--- config.mk ---
export PLATFORM = asap7
export DESIGN_NAME = pll_lock_reset_ctrl_flat
export DESIGN_NICKNAME = d
export VERILOG_FILES = /design/src/rtl/pll_rst_pkg.sv /design/src/rtl/pll_lock_reset_ctrl_if.sv /design/src/rtl/lock_sync.sv /design/src/rtl/pll_lock_reset_ctrl.sv /design/src/flat_wrapper.sv
export SDC_FILE = /design/constraint.sdc
export NUM_CORES = 1
export LEC_CHECK = 0
export BUFFER_PORTS_ARGS = -buffer_cell BUFx2_ASAP7_75t_R
export CAP_MARGIN = 0
export CORE_ASPECT_RATIO = 2
export CORE_MARGIN = 1
export CORE_UTILIZATION = 50
export CORNER = BC
export DETAILED_ROUTE_END_ITERATION = 16
export GPL_ROUTABILITY_DRIVEN = 0
export PLACE_DENSITY = 0.73
export SKIP_CTS_REPAIR_TIMING = 1
export SLEW_MARGIN = 15
export SYNTH_ARGS = -nofsm -noshare
export SYNTH_HDL_FRONTEND = slang
export SYNTH_SLANG_ARGS = --single-unit
--- constraint.sdc ---
# times in ps, capacitances in fF
create_clock -name clk -period 190 [get_ports clk]
set_clock_uncertainty 15 [all_clocks]
set_input_delay 9.5 -clock clk [delete_from_list [all_inputs] [get_ports clk]]
set_output_delay 9.5 -clock clk [all_outputs]
set_load 0.5 [all_outputs]
--- src/rtl/pll_rst_pkg.sv ---
// Shared types and width helpers for the PLL lock / fabric reset controller.
package pll_rst_pkg;

    typedef enum logic [1:0] {
        WAIT_LOCK = 2'd0,
        QUALIFY   = 2'd1,
        HOLD      = 2'd2,
        RUN       = 2'd3
    } pll_state_e;

    // Counter width able to hold n-1; never narrower than one bit.
    function automatic int cnt_width(input int n);
        return (n <= 2) ? 1 : $clog2(n);
    endfunction

endpackage

--- src/rtl/pll_lock_reset_ctrl_if.sv ---
// Control/status bundle between the reset controller and its fabric-side user.
interface pll_lock_reset_ctrl_if #(
    parameter int CNT_W = 8
);
    logic             pll_lock;
    logic             sw_rst_req;
    logic             clr_cnt;
    logic             sys_reset;
    logic             ready;
    logic             loss_irq;
    logic [CNT_W-1:0] loss_cnt;

    modport master (
        output pll_lock, sw_rst_req, clr_cnt,
        input  sys_reset, ready, loss_irq, loss_cnt
    );

    modport slave (
        input  pll_lock, sw_rst_req, clr_cnt,
        output sys_reset, ready, loss_irq, loss_cnt
    );
endinterface

--- src/rtl/lock_sync.sv ---
// Multi-flop single-bit synchroniser, cleared asynchronously by rst.
module lock_sync #(
    parameter int STAGES = 2
) (
    input  logic clk,
    input  logic rst,
    input  logic d_i,
    output logic q_o
);
    logic [STAGES-1:0] sync_q;

    // Shift the asynchronous input through the synchroniser chain.
    always_ff @(posedge clk or posedge rst) begin
        if (rst) begin
            sync_q <= '0;
        end else begin
            sync_q <= {sync_q[STAGES-2:0], d_i};
        end
    end

    assign q_o = sync_q[STAGES-1];
endmodule

--- src/rtl/pll_lock_reset_ctrl.sv ---
// Qualifies PLL lock and generates the fabric system reset, with lock-loss tracking.
module pll_lock_reset_ctrl
    import pll_rst_pkg::*;
#(
    parameter int SYNC_STAGES        = 2,
    parameter int LOCK_STABLE_CYCLES = 1024,
    parameter int RESET_HOLD_CYCLES  = 16,
    parameter int CNT_W              = 8
) (
    input  logic                  clk,
    input  logic                  rst,
    pll_lock_reset_ctrl_if.slave  bus
);
    localparam int QW = cnt_width(LOCK_STABLE_CYCLES);
    localparam int HW = cnt_width(RESET_HOLD_CYCLES);
    localparam logic [QW-1:0]    QUAL_LAST = QW'(LOCK_STABLE_CYCLES - 1);
    localparam logic [HW-1:0]    HOLD_LAST = HW'(RESET_HOLD_CYCLES - 1);
    localparam logic [CNT_W-1:0] CNT_MAX   = {CNT_W{1'b1}};

    logic             lock_s;
    logic             loss_event_s;
    pll_state_e       state_q, state_d;
    logic [QW-1:0]    qual_q, qual_d;
    logic [HW-1:0]    hold_q, hold_d;
    logic             sys_reset_q, sys_reset_d;
    logic             ready_q, ready_d;
    logic             loss_irq_q, loss_irq_d;
    logic [CNT_W-1:0] loss_cnt_q, loss_cnt_d;

    lock_sync #(.STAGES(SYNC_STAGES)) u_lock_sync (
        .clk (clk),
        .rst (rst),
        .d_i (bus.pll_lock),
        .q_o (lock_s)
    );

    // State and qualify/hold counter registers.
    always_ff @(posedge clk or posedge rst) begin
        if (rst) begin
            state_q <= WAIT_LOCK;
            qual_q  <= '0;
            hold_q  <= '0;
        end else begin
            state_q <= state_d;
            qual_q  <= qual_d;
            hold_q  <= hold_d;
        end
    end

    // Next-state logic; entering QUALIFY already counts the first high sample.
    always_comb begin
        state_d = state_q;
        qual_d  = qual_q;
        hold_d  = hold_q;
        case (state_q)
            WAIT_LOCK: begin
                qual_d = '0;
                hold_d = '0;
                if (lock_s) begin
                    if (LOCK_STABLE_CYCLES == 1) begin
                        state_d = HOLD;
                    end else begin
                        state_d = QUALIFY;
                        qual_d  = QW'(1'b1);
                    end
                end else begin
                    state_d = WAIT_LOCK;
                end
            end
            QUALIFY: begin
                if (!lock_s) begin
                    state_d = WAIT_LOCK;
                    qual_d  = '0;
                end else if (qual_q == QUAL_LAST) begin
                    state_d = HOLD;
                    qual_d  = '0;
                    hold_d  = '0;
                end else begin
                    qual_d = qual_q + QW'(1'b1);
                end
            end
            HOLD: begin
                if (!lock_s) begin
                    state_d = WAIT_LOCK;
                    hold_d  = '0;
                end else if (hold_q == HOLD_LAST) begin
                    state_d = RUN;
                    hold_d  = '0;
                end else begin
                    hold_d = hold_q + HW'(1'b1);
                end
            end
            RUN: begin
                if (!lock_s) begin
                    state_d = WAIT_LOCK;
                end else if (bus.sw_rst_req) begin
                    state_d = HOLD;
                    hold_d  = '0;
                end else begin
                    state_d = RUN;
                end
            end
            default: begin
                state_d = WAIT_LOCK;
                qual_d  = '0;
                hold_d  = '0;
            end
        endcase
    end

    // Output decode from the next state so outputs move on the state edge.
    always_comb begin
        loss_event_s = (state_q == RUN) && !lock_s;
        sys_reset_d  = (state_d != RUN);
        ready_d      = (state_d == RUN);
        loss_irq_d   = loss_event_s;
        if (loss_event_s) begin
            if (bus.clr_cnt) begin
                loss_cnt_d = CNT_W'(1'b1);
            end else if (loss_cnt_q == CNT_MAX) begin
                loss_cnt_d = loss_cnt_q;
            end else begin
                loss_cnt_d = loss_cnt_q + CNT_W'(1'b1);
            end
        end else if (bus.clr_cnt) begin
            loss_cnt_d = '0;
        end else begin
            loss_cnt_d = loss_cnt_q;
        end
    end

    // Output registers; SYS_RESET is preset so it cannot glitch low during reset.
    always_ff @(posedge clk or posedge rst) begin
        if (rst) begin
            sys_reset_q <= 1'b1;
            ready_q     <= 1'b0;
            loss_irq_q  <= 1'b0;
            loss_cnt_q  <= '0;
        end else begin
            sys_reset_q <= sys_reset_d;
            ready_q     <= ready_d;
            loss_irq_q  <= loss_irq_d;
            loss_cnt_q  <= loss_cnt_d;
        end
    end

    assign bus.sys_reset = sys_reset_q;
    assign bus.ready     = ready_q;
    assign bus.loss_irq  = loss_irq_q;
    assign bus.loss_cnt  = loss_cnt_q;
endmodule

--- src/flat_wrapper.sv ---
// flat-port wrapper written by rule: the top's interface ports become plain ports
module pll_lock_reset_ctrl_flat import pll_rst_pkg::*;
#(
    parameter int SYNC_STAGES        = 2,
    parameter int LOCK_STABLE_CYCLES = 1024,
    parameter int RESET_HOLD_CYCLES  = 16,
    parameter int CNT_W              = 8
)
  (clk, rst, bus_pll_lock, bus_sw_rst_req, bus_clr_cnt, bus_sys_reset, bus_ready, bus_loss_irq, bus_loss_cnt);
  pll_lock_reset_ctrl_if #(.CNT_W(CNT_W)) bus_i ();
  input  logic clk;
  input  logic rst;
  input wire logic [$bits(bus_i.pll_lock)-1:0] bus_pll_lock;
  input wire logic [$bits(bus_i.sw_rst_req)-1:0] bus_sw_rst_req;
  input wire logic [$bits(bus_i.clr_cnt)-1:0] bus_clr_cnt;
  output wire logic [$bits(bus_i.sys_reset)-1:0] bus_sys_reset;
  output wire logic [$bits(bus_i.ready)-1:0] bus_ready;
  output wire logic [$bits(bus_i.loss_irq)-1:0] bus_loss_irq;
  output wire logic [$bits(bus_i.loss_cnt)-1:0] bus_loss_cnt;
  assign bus_i.pll_lock = bus_pll_lock;
  assign bus_i.sw_rst_req = bus_sw_rst_req;
  assign bus_i.clr_cnt = bus_clr_cnt;
  assign bus_sys_reset = bus_i.sys_reset;
  assign bus_ready = bus_i.ready;
  assign bus_loss_irq = bus_i.loss_irq;
  assign bus_loss_cnt = bus_i.loss_cnt;
  pll_lock_reset_ctrl #(.SYNC_STAGES(SYNC_STAGES), .LOCK_STABLE_CYCLES(LOCK_STABLE_CYCLES), .RESET_HOLD_CYCLES(RESET_HOLD_CYCLES), .CNT_W(CNT_W)) u_core (.clk(clk), .rst(rst), .bus(bus_i));
endmodule
==> reports/qor.txt, run 1 <==
status -> finished clean
min Tclk post-route -> 189 ps
relative slew slack -> 83.4%
max-slew violations -> 0
Mapped Area -> 21.8 um^2
Power, Total -> 368 uW
HPWL after DPL -> 284 um
nets -> 239
vias -> 1655
Critical Path Start -> u_core.qual_q[2]
Initial Util -> 51.7%
RSZ-0062 raised after global routing -> yes
DR pass1 iterations -> 2
clock root buffer -> BUFx2
hold path depth -> 5
hold path endpoint -> u_core.u_lock_sync.sync_q[0]
worst-path fanout max -> 6
Required @ worst endpoint -> 208 ps
R2R Setup Slk -> 1 ps
Synth area leaders -> DFFASRHQNx1 (51%), INVx1 (5.4%), AO21x1 (4.8%)
HP Start -> bus_pll_lock
Synth Register Bits -> 29
Hold Path Class -> in2reg
PwrDens -> 12500 nW/um^2
period utilization -> 99.2%
RR Endpoint -> u_core.qual_q[6]
global route overflow -> 0
share of cells above drive strength 1 -> 32.8%
post-synthesis sequential area ratio -> 50.5%
vias in the first global route -> 1544
Syn Area/Cell -> 0.141 um^2
worst-skew pair later-pin latency -> 36 ps
Final Util -> 69.9%
Core Area -> 42.1 um^2
Worst Setup Start Kind -> flop
cell taking the most area after synthesis -> DFFASRHQNx1
Leakage -> 0.0144 uW
Die ar. -> 75.5 um^2
H-tree levels -> 2
FP Rows -> 34
WS Path Type -> reg2reg
WL/cell -> 1.25 um
global-route wire length before repair -> 627 um
Residual DRC -> 0
Num Clock Sinks -> 29
FMAX -> 5300 MHz
Reg clk slew, reported paths -> 19 ps
largest net degree at the start of global routing -> 17
die width -> 6.67 um
Die H -> 11.3 um
Fin. Hold Viols -> 0
vias per cell -> 5.46
number of CTS-inserted buffers -> 5
CP endpoint kind -> flop
share of the synthesized area in the top cell type -> 50.5%
fill count -> 238
cell area after layout -> 29.5 um^2
Cells after Synth -> 154
Netlist cell types -> 27
Least-Margin Pin Slew -> 53.0 ps
max capacitance violation total -> 0
number of routed nets with antenna violations -> 0
area of placed instances -> 27.3 um^2
Reg-to-Reg Start -> u_core.qual_q[2]
Register-to-Register Path Depth -> 4
IR drop worst, VDD -> 5.30 mV
Port Buf Inserts -> 15
routed wire length -> 380 um
WP data arrival -> 206 ps
CTS Buffer Depth -> 2
synthesis-to-layout area growth -> 35.4%
Total Routing Usage GR -> 6.60%
DRT iter0 DRCs -> 10
# setup viols final -> 0
I/O pins -> 16
Ant. Diodes -> 0
CTS tree -> done
Ys Warns -> 1
==> power breakdown <==
| group | internal (uW) | total, uW | switching (uW) |
|---|---|---|---|
| combinational | 14.5 | 35.2 | 20.7 |
| clock | 117 | 194 | 76.8 |
| sequential | 136 | 138 | 2.04 |
| total | 268 | 368 | 99.6 |
==> sequential cells by signal, summed over array words and instances (netlist names) <==
| name | count |
|---|---|
| u_core.u_lock_sync.sync_q | 2 |
| u_core.bus.loss_cnt | 8 |
| u_core.bus.sys_reset | 1 |
| u_core.bus.loss_irq | 1 |
| u_core.hold_q | 4 |
| u_core.bus.ready | 1 |
| u_core.state_q | 2 |
| u_core.qual_q | 10 |
==> metal layers <==
layer	track usage [%]	part of all wire, %	up-vias	wire, um
M7	0	0	-	0
M6	0	0	0	0
M4	2.24	8.4	16	32
M5	2.88	3.9	0	15
M3	14.1	54	83	207
M1	-	-	658	-
M2	12.9	33	898	124
==> how the worst max path moves through the flow <==
stage	cells after the start	to	slack, ps
final	4	u_core.qual_q[6]	1
after detailed placement	4	u_core.qual_q[6]	3
after global routing	4	u_core.qual_q[6]	-1
after floorplan	4	u_core.qual_q[6]	2
after CTS	4	u_core.qual_q[6]	-0.4
after global placement	4	u_core.qual_q[6]	5
==> per-stage QoR <==
| stage | worst slack (ps) | setup TNS, ps | hold slack (ps) | std cells |
|---|---|---|---|---|
| global placement | 5.26 | 0 | -4.32 | 279 |
| finish | 1.46 | 0 | 3.18 | 303 |
| global route | -1.23 | -1.23 | 2.11 | 303 |
| floorplan | 2.02 | 0 | -15.5 | 182 |
| CTS | -0.430 | -0.430 | -45.6 | 287 |
| detailed placement | 3.38 | 0 | -4.26 | 279 |
==> cells in the mapped netlist (all sizes together) <==
cell       count
AOI221         1
AO21          13
NAND2          5
AND5           1
OR2            3
OR5            2
AND3          11
BUF            4
AND2           3
XOR2           1
TIEHI          1
AO221          1
OA211          5
NOR2          11
AOI211         1
OR4            6
AND4           4
AOI21          2
OAI21          4
NOR3           1
INV           27
AO32           1
OA21           7
DFFASRHQN     29
OR3           10
==> cell type report <==
| class | count | area, um^2 | area share, % |
|---|---|---|---|
| Clock buffer | 8 | 0.948 | 3.22 |
| Inverter | 27 | 1.18 | 4.01 |
| Multi-Input combinational cell | 93 | 9.24 | 31.4 |
| Sequential cell | 29 | 11.0 | 37.3 |
| Tap cell | 68 | 1.98 | 6.73 |
| Tie cell | 29 | 1.27 | 4.30 |
| Timing Repair Buffer | 49 | 3.85 | 13.1 |
==> worst max-delay path, stage by stage, from the launching register on <==
cell and delay, ps:
DFFASRHQNx1 49, OR4x1 36, OR4x1 31, AO21x2 23
OA211x2 29
==> kinds of logic after synthesis <==
kind of cell	synth area share, %
xor+xnor	0.737
simple gates	24.3
flops	50.5
buf+inv	6.83
compound gates	17.4
other cells	0.201
==> layout by cell type, fill, tap and decap left out, drive strengths merged <==
| cell type | n |
|---|---|
| AO32 | 1 |
| AOI21 | 2 |
| OAI21 | 4 |
| OR4 | 6 |
| BUF | 57 |
| AND2 | 3 |
| OA211 | 5 |
| AND3 | 11 |
| NAND2 | 5 |
| OR2 | 3 |
| AO221 | 1 |
| AOI211 | 1 |
| AO21 | 13 |
| OR3 | 10 |
| NOR2 | 11 |
| DFFASRHQN | 29 |
| INV | 27 |
| AND4 | 4 |
| TIEHI | 29 |
| AND5 | 1 |
| NOR3 | 1 |
| OA21 | 7 |
| OR5 | 2 |
| AOI221 | 1 |
| XOR2 | 1 |
No activity file was read; power rests on OpenSTA's default activity.
==> inputs of run 2 (changes only) <==
--- a/config.mk
+++ b/config.mk
@@ -13,6 +13,7 @@
 export CORNER = BC
 export DETAILED_ROUTE_END_ITERATION = 16
 export GPL_ROUTABILITY_DRIVEN = 0
+export HOLD_SLACK_MARGIN = 8.0
 export PLACE_DENSITY = 0.73
 export SKIP_CTS_REPAIR_TIMING = 1
 export SLEW_MARGIN = 15
==> reports/qor.txt, run 2 (synthesis results as in run 1) <==
DRT iter0 DRCs -> 15 (+5)
Residual DRC -> 0 (unchanged)
WP data arrival -> 206 ps (about the same)
H-tree levels -> 2 (unchanged)
clock root buffer -> BUFx2
DR pass1 iterations -> 2 (unchanged)
worst-path fanout max -> 6 (unchanged)
Clk pwr share -> 52.7% (-0.2 points)
placed cells -> 279 (unchanged)
nets -> 242 (+1.3%)
Initial Util -> 51.7% (unchanged)
vias -> 1668 (+0.79%)
commonest non-fill, non-tap cells in the layout -> BUFx2 (38), DFFASRHQNx1 (29), TIEHIx1 (29)
IR drop worst, VDD -> 5.28 mV (-0.45%)
combinational share of power -> 9.9% (+0.3 points)
Die H -> 11.3 um (unchanged)
max reg flops -> 10 (unchanged)
Pint -> 269 uW (+0.40%)
min Tclk post-route -> 188 ps (-0.0636 ps)
HP Start -> bus_clr_cnt
max-slew violations -> 0 (unchanged)
I/O pins -> 16 (unchanged)
FP Rows -> 34 (unchanged)
worst-skew pair later-pin latency -> 36 ps (about the same)
Num Clock Sinks -> 29 (unchanged)
vias in the first global route -> 1544 (unchanged)
Hold Slack -> 12.1 ps (+8.88 ps)
RSZ-0062 raised after global routing -> yes
Reg clk slew, reported paths -> 19 ps (about the same)
Critical Path Start -> u_core.qual_q[2]
Least-Margin Pin Slew -> 53.1 ps (+0.147 ps)
Ant. Diodes -> 0 (unchanged)
Final Util -> 70.4% (+0.52 points)
CTS Buffer Depth -> 2 (unchanged)
synthesis-to-layout area growth -> 36.4%
area of the multi-input gates -> 9.24 um^2 (unchanged)
Hold Path Class -> in2reg
Core Area -> 42.1 um^2 (unchanged)
Leakage -> 0.0145 uW (+0.92%)
Fin. Hold Viols -> 0 (unchanged)
status -> finished clean
sequential power share -> 37.4% (-0.2 points)
HPWL after DPL -> 284 um (unchanged)
area of placed instances -> 27.3 um^2 (unchanged)
switch share -> 27.1% (about the same)
Total Routing Usage GR -> 6.60% (unchanged)
cell area after layout -> 29.7 um^2 (+0.74%)
PwrDens -> 12400 nW/um^2 (-0.36%)
Worst Setup Start Kind -> flop
fill count -> 233 (-2.1%)
register area -> 11.0 um^2 (unchanged)
largest net degree at the start of global routing -> 17 (unchanged)
Reg-to-Reg Start -> u_core.qual_q[2]
Port Buf Inserts -> 15 (unchanged)
# setup viols final -> 0 (unchanged)
number of routed nets with antenna violations -> 0 (unchanged)
max capacitance violation total -> 0 (unchanged)
period utilization -> 99.2% (about the same)
commonest non-fill, non-tap cell in the layout -> BUFx2
setup_tns -> 0 ps (unchanged)
Final Non-Filler Cells -> 306 (+0.99%)
CP endpoint kind -> flop
routed wire length -> 378 um (-0.53%)
FMAX -> 5310 MHz (about the same)
R2R Setup Slk -> 2 ps (about the same)
number of CTS-inserted buffers -> 5 (unchanged)
WL/cell -> 1.24 um (-1.5%)
Required @ worst endpoint -> 207 ps (about the same)
share of cells above drive strength 1 -> 33.6% (+0.85 points)
Net Switching -> 99.9 uW (+0.33%)
WS Path Type -> reg2reg
Reg with most FFs -> u_core.qual_q
Die ar. -> 75.5 um^2 (unchanged)
die width -> 6.67 um (unchanged)
global route overflow -> 0 (unchanged)
vias per cell -> 5.45 (-0.20%)
relative slew slack -> 83.4% (about the same)
CTS tree -> done
global-route wire length before repair -> 627 um (unchanged)
[run 2: routing by layer]
layer / wire length (um) / track usage [%] / part of all wire (%)
M7: 0 / 0 / 0
M6: 0 / 0 / 0
M3: 208 / 14.1 / 55
M4: 31 / 2.24 / 8.2
M5: 13 / 2.88 / 3.4
M2: 125 / 12.9 / 33
[run 2: cell type report]
type	count	share of cell area, %
multi-input combinational	93	31.1
clock buffer	8	3.19
inverter	27	3.98
tap	68	6.68
tie	29	4.27
timing repair buffer	52	13.7
sequential	29	37.0
[run 2: through the flow]
stage / setup slack (ps) / total power (uW)
floorplan: 2.02 / 162
global placement: 5.26 / 169
detailed placement: 3.38 / 170
CTS: -0.430 / 363
global route: -1.22 / 380
finish: 1.52 / 369
[run 2: worst max-delay path: stages (launching register included)]
cell	delay, ps
DFFASRHQNx1	49
OR4x1	36
OR4x1	31
AO21x2	24
OA211x2	29
[run 2: power groups by stage]
stage	Combinational [uW]	Clock (uW)	Sequential [uW]
6_report	36.5	194	138
5_1_grt	38.6	203	138
4_1_cts	27.0	197	138
3_5_place_dp	27.0	0	143
3_3_place_gp	26.7	0	143
2_1_floorplan	18.7	0	143
[run 2: worst paths after layout]
kind | end | cells after the start
max in group asynchronous | u_core.qual_q[1] | 8
hold / removal | u_core.bus.loss_cnt[5] | 6
hold reg to reg | u_core.u_lock_sync.sync_q[1] | 1
min in group asynchronous | u_core.bus.sys_reset | 7
setup / recovery | u_core.qual_q[6] | 4
setup reg to reg | u_core.qual_q[6] | 4
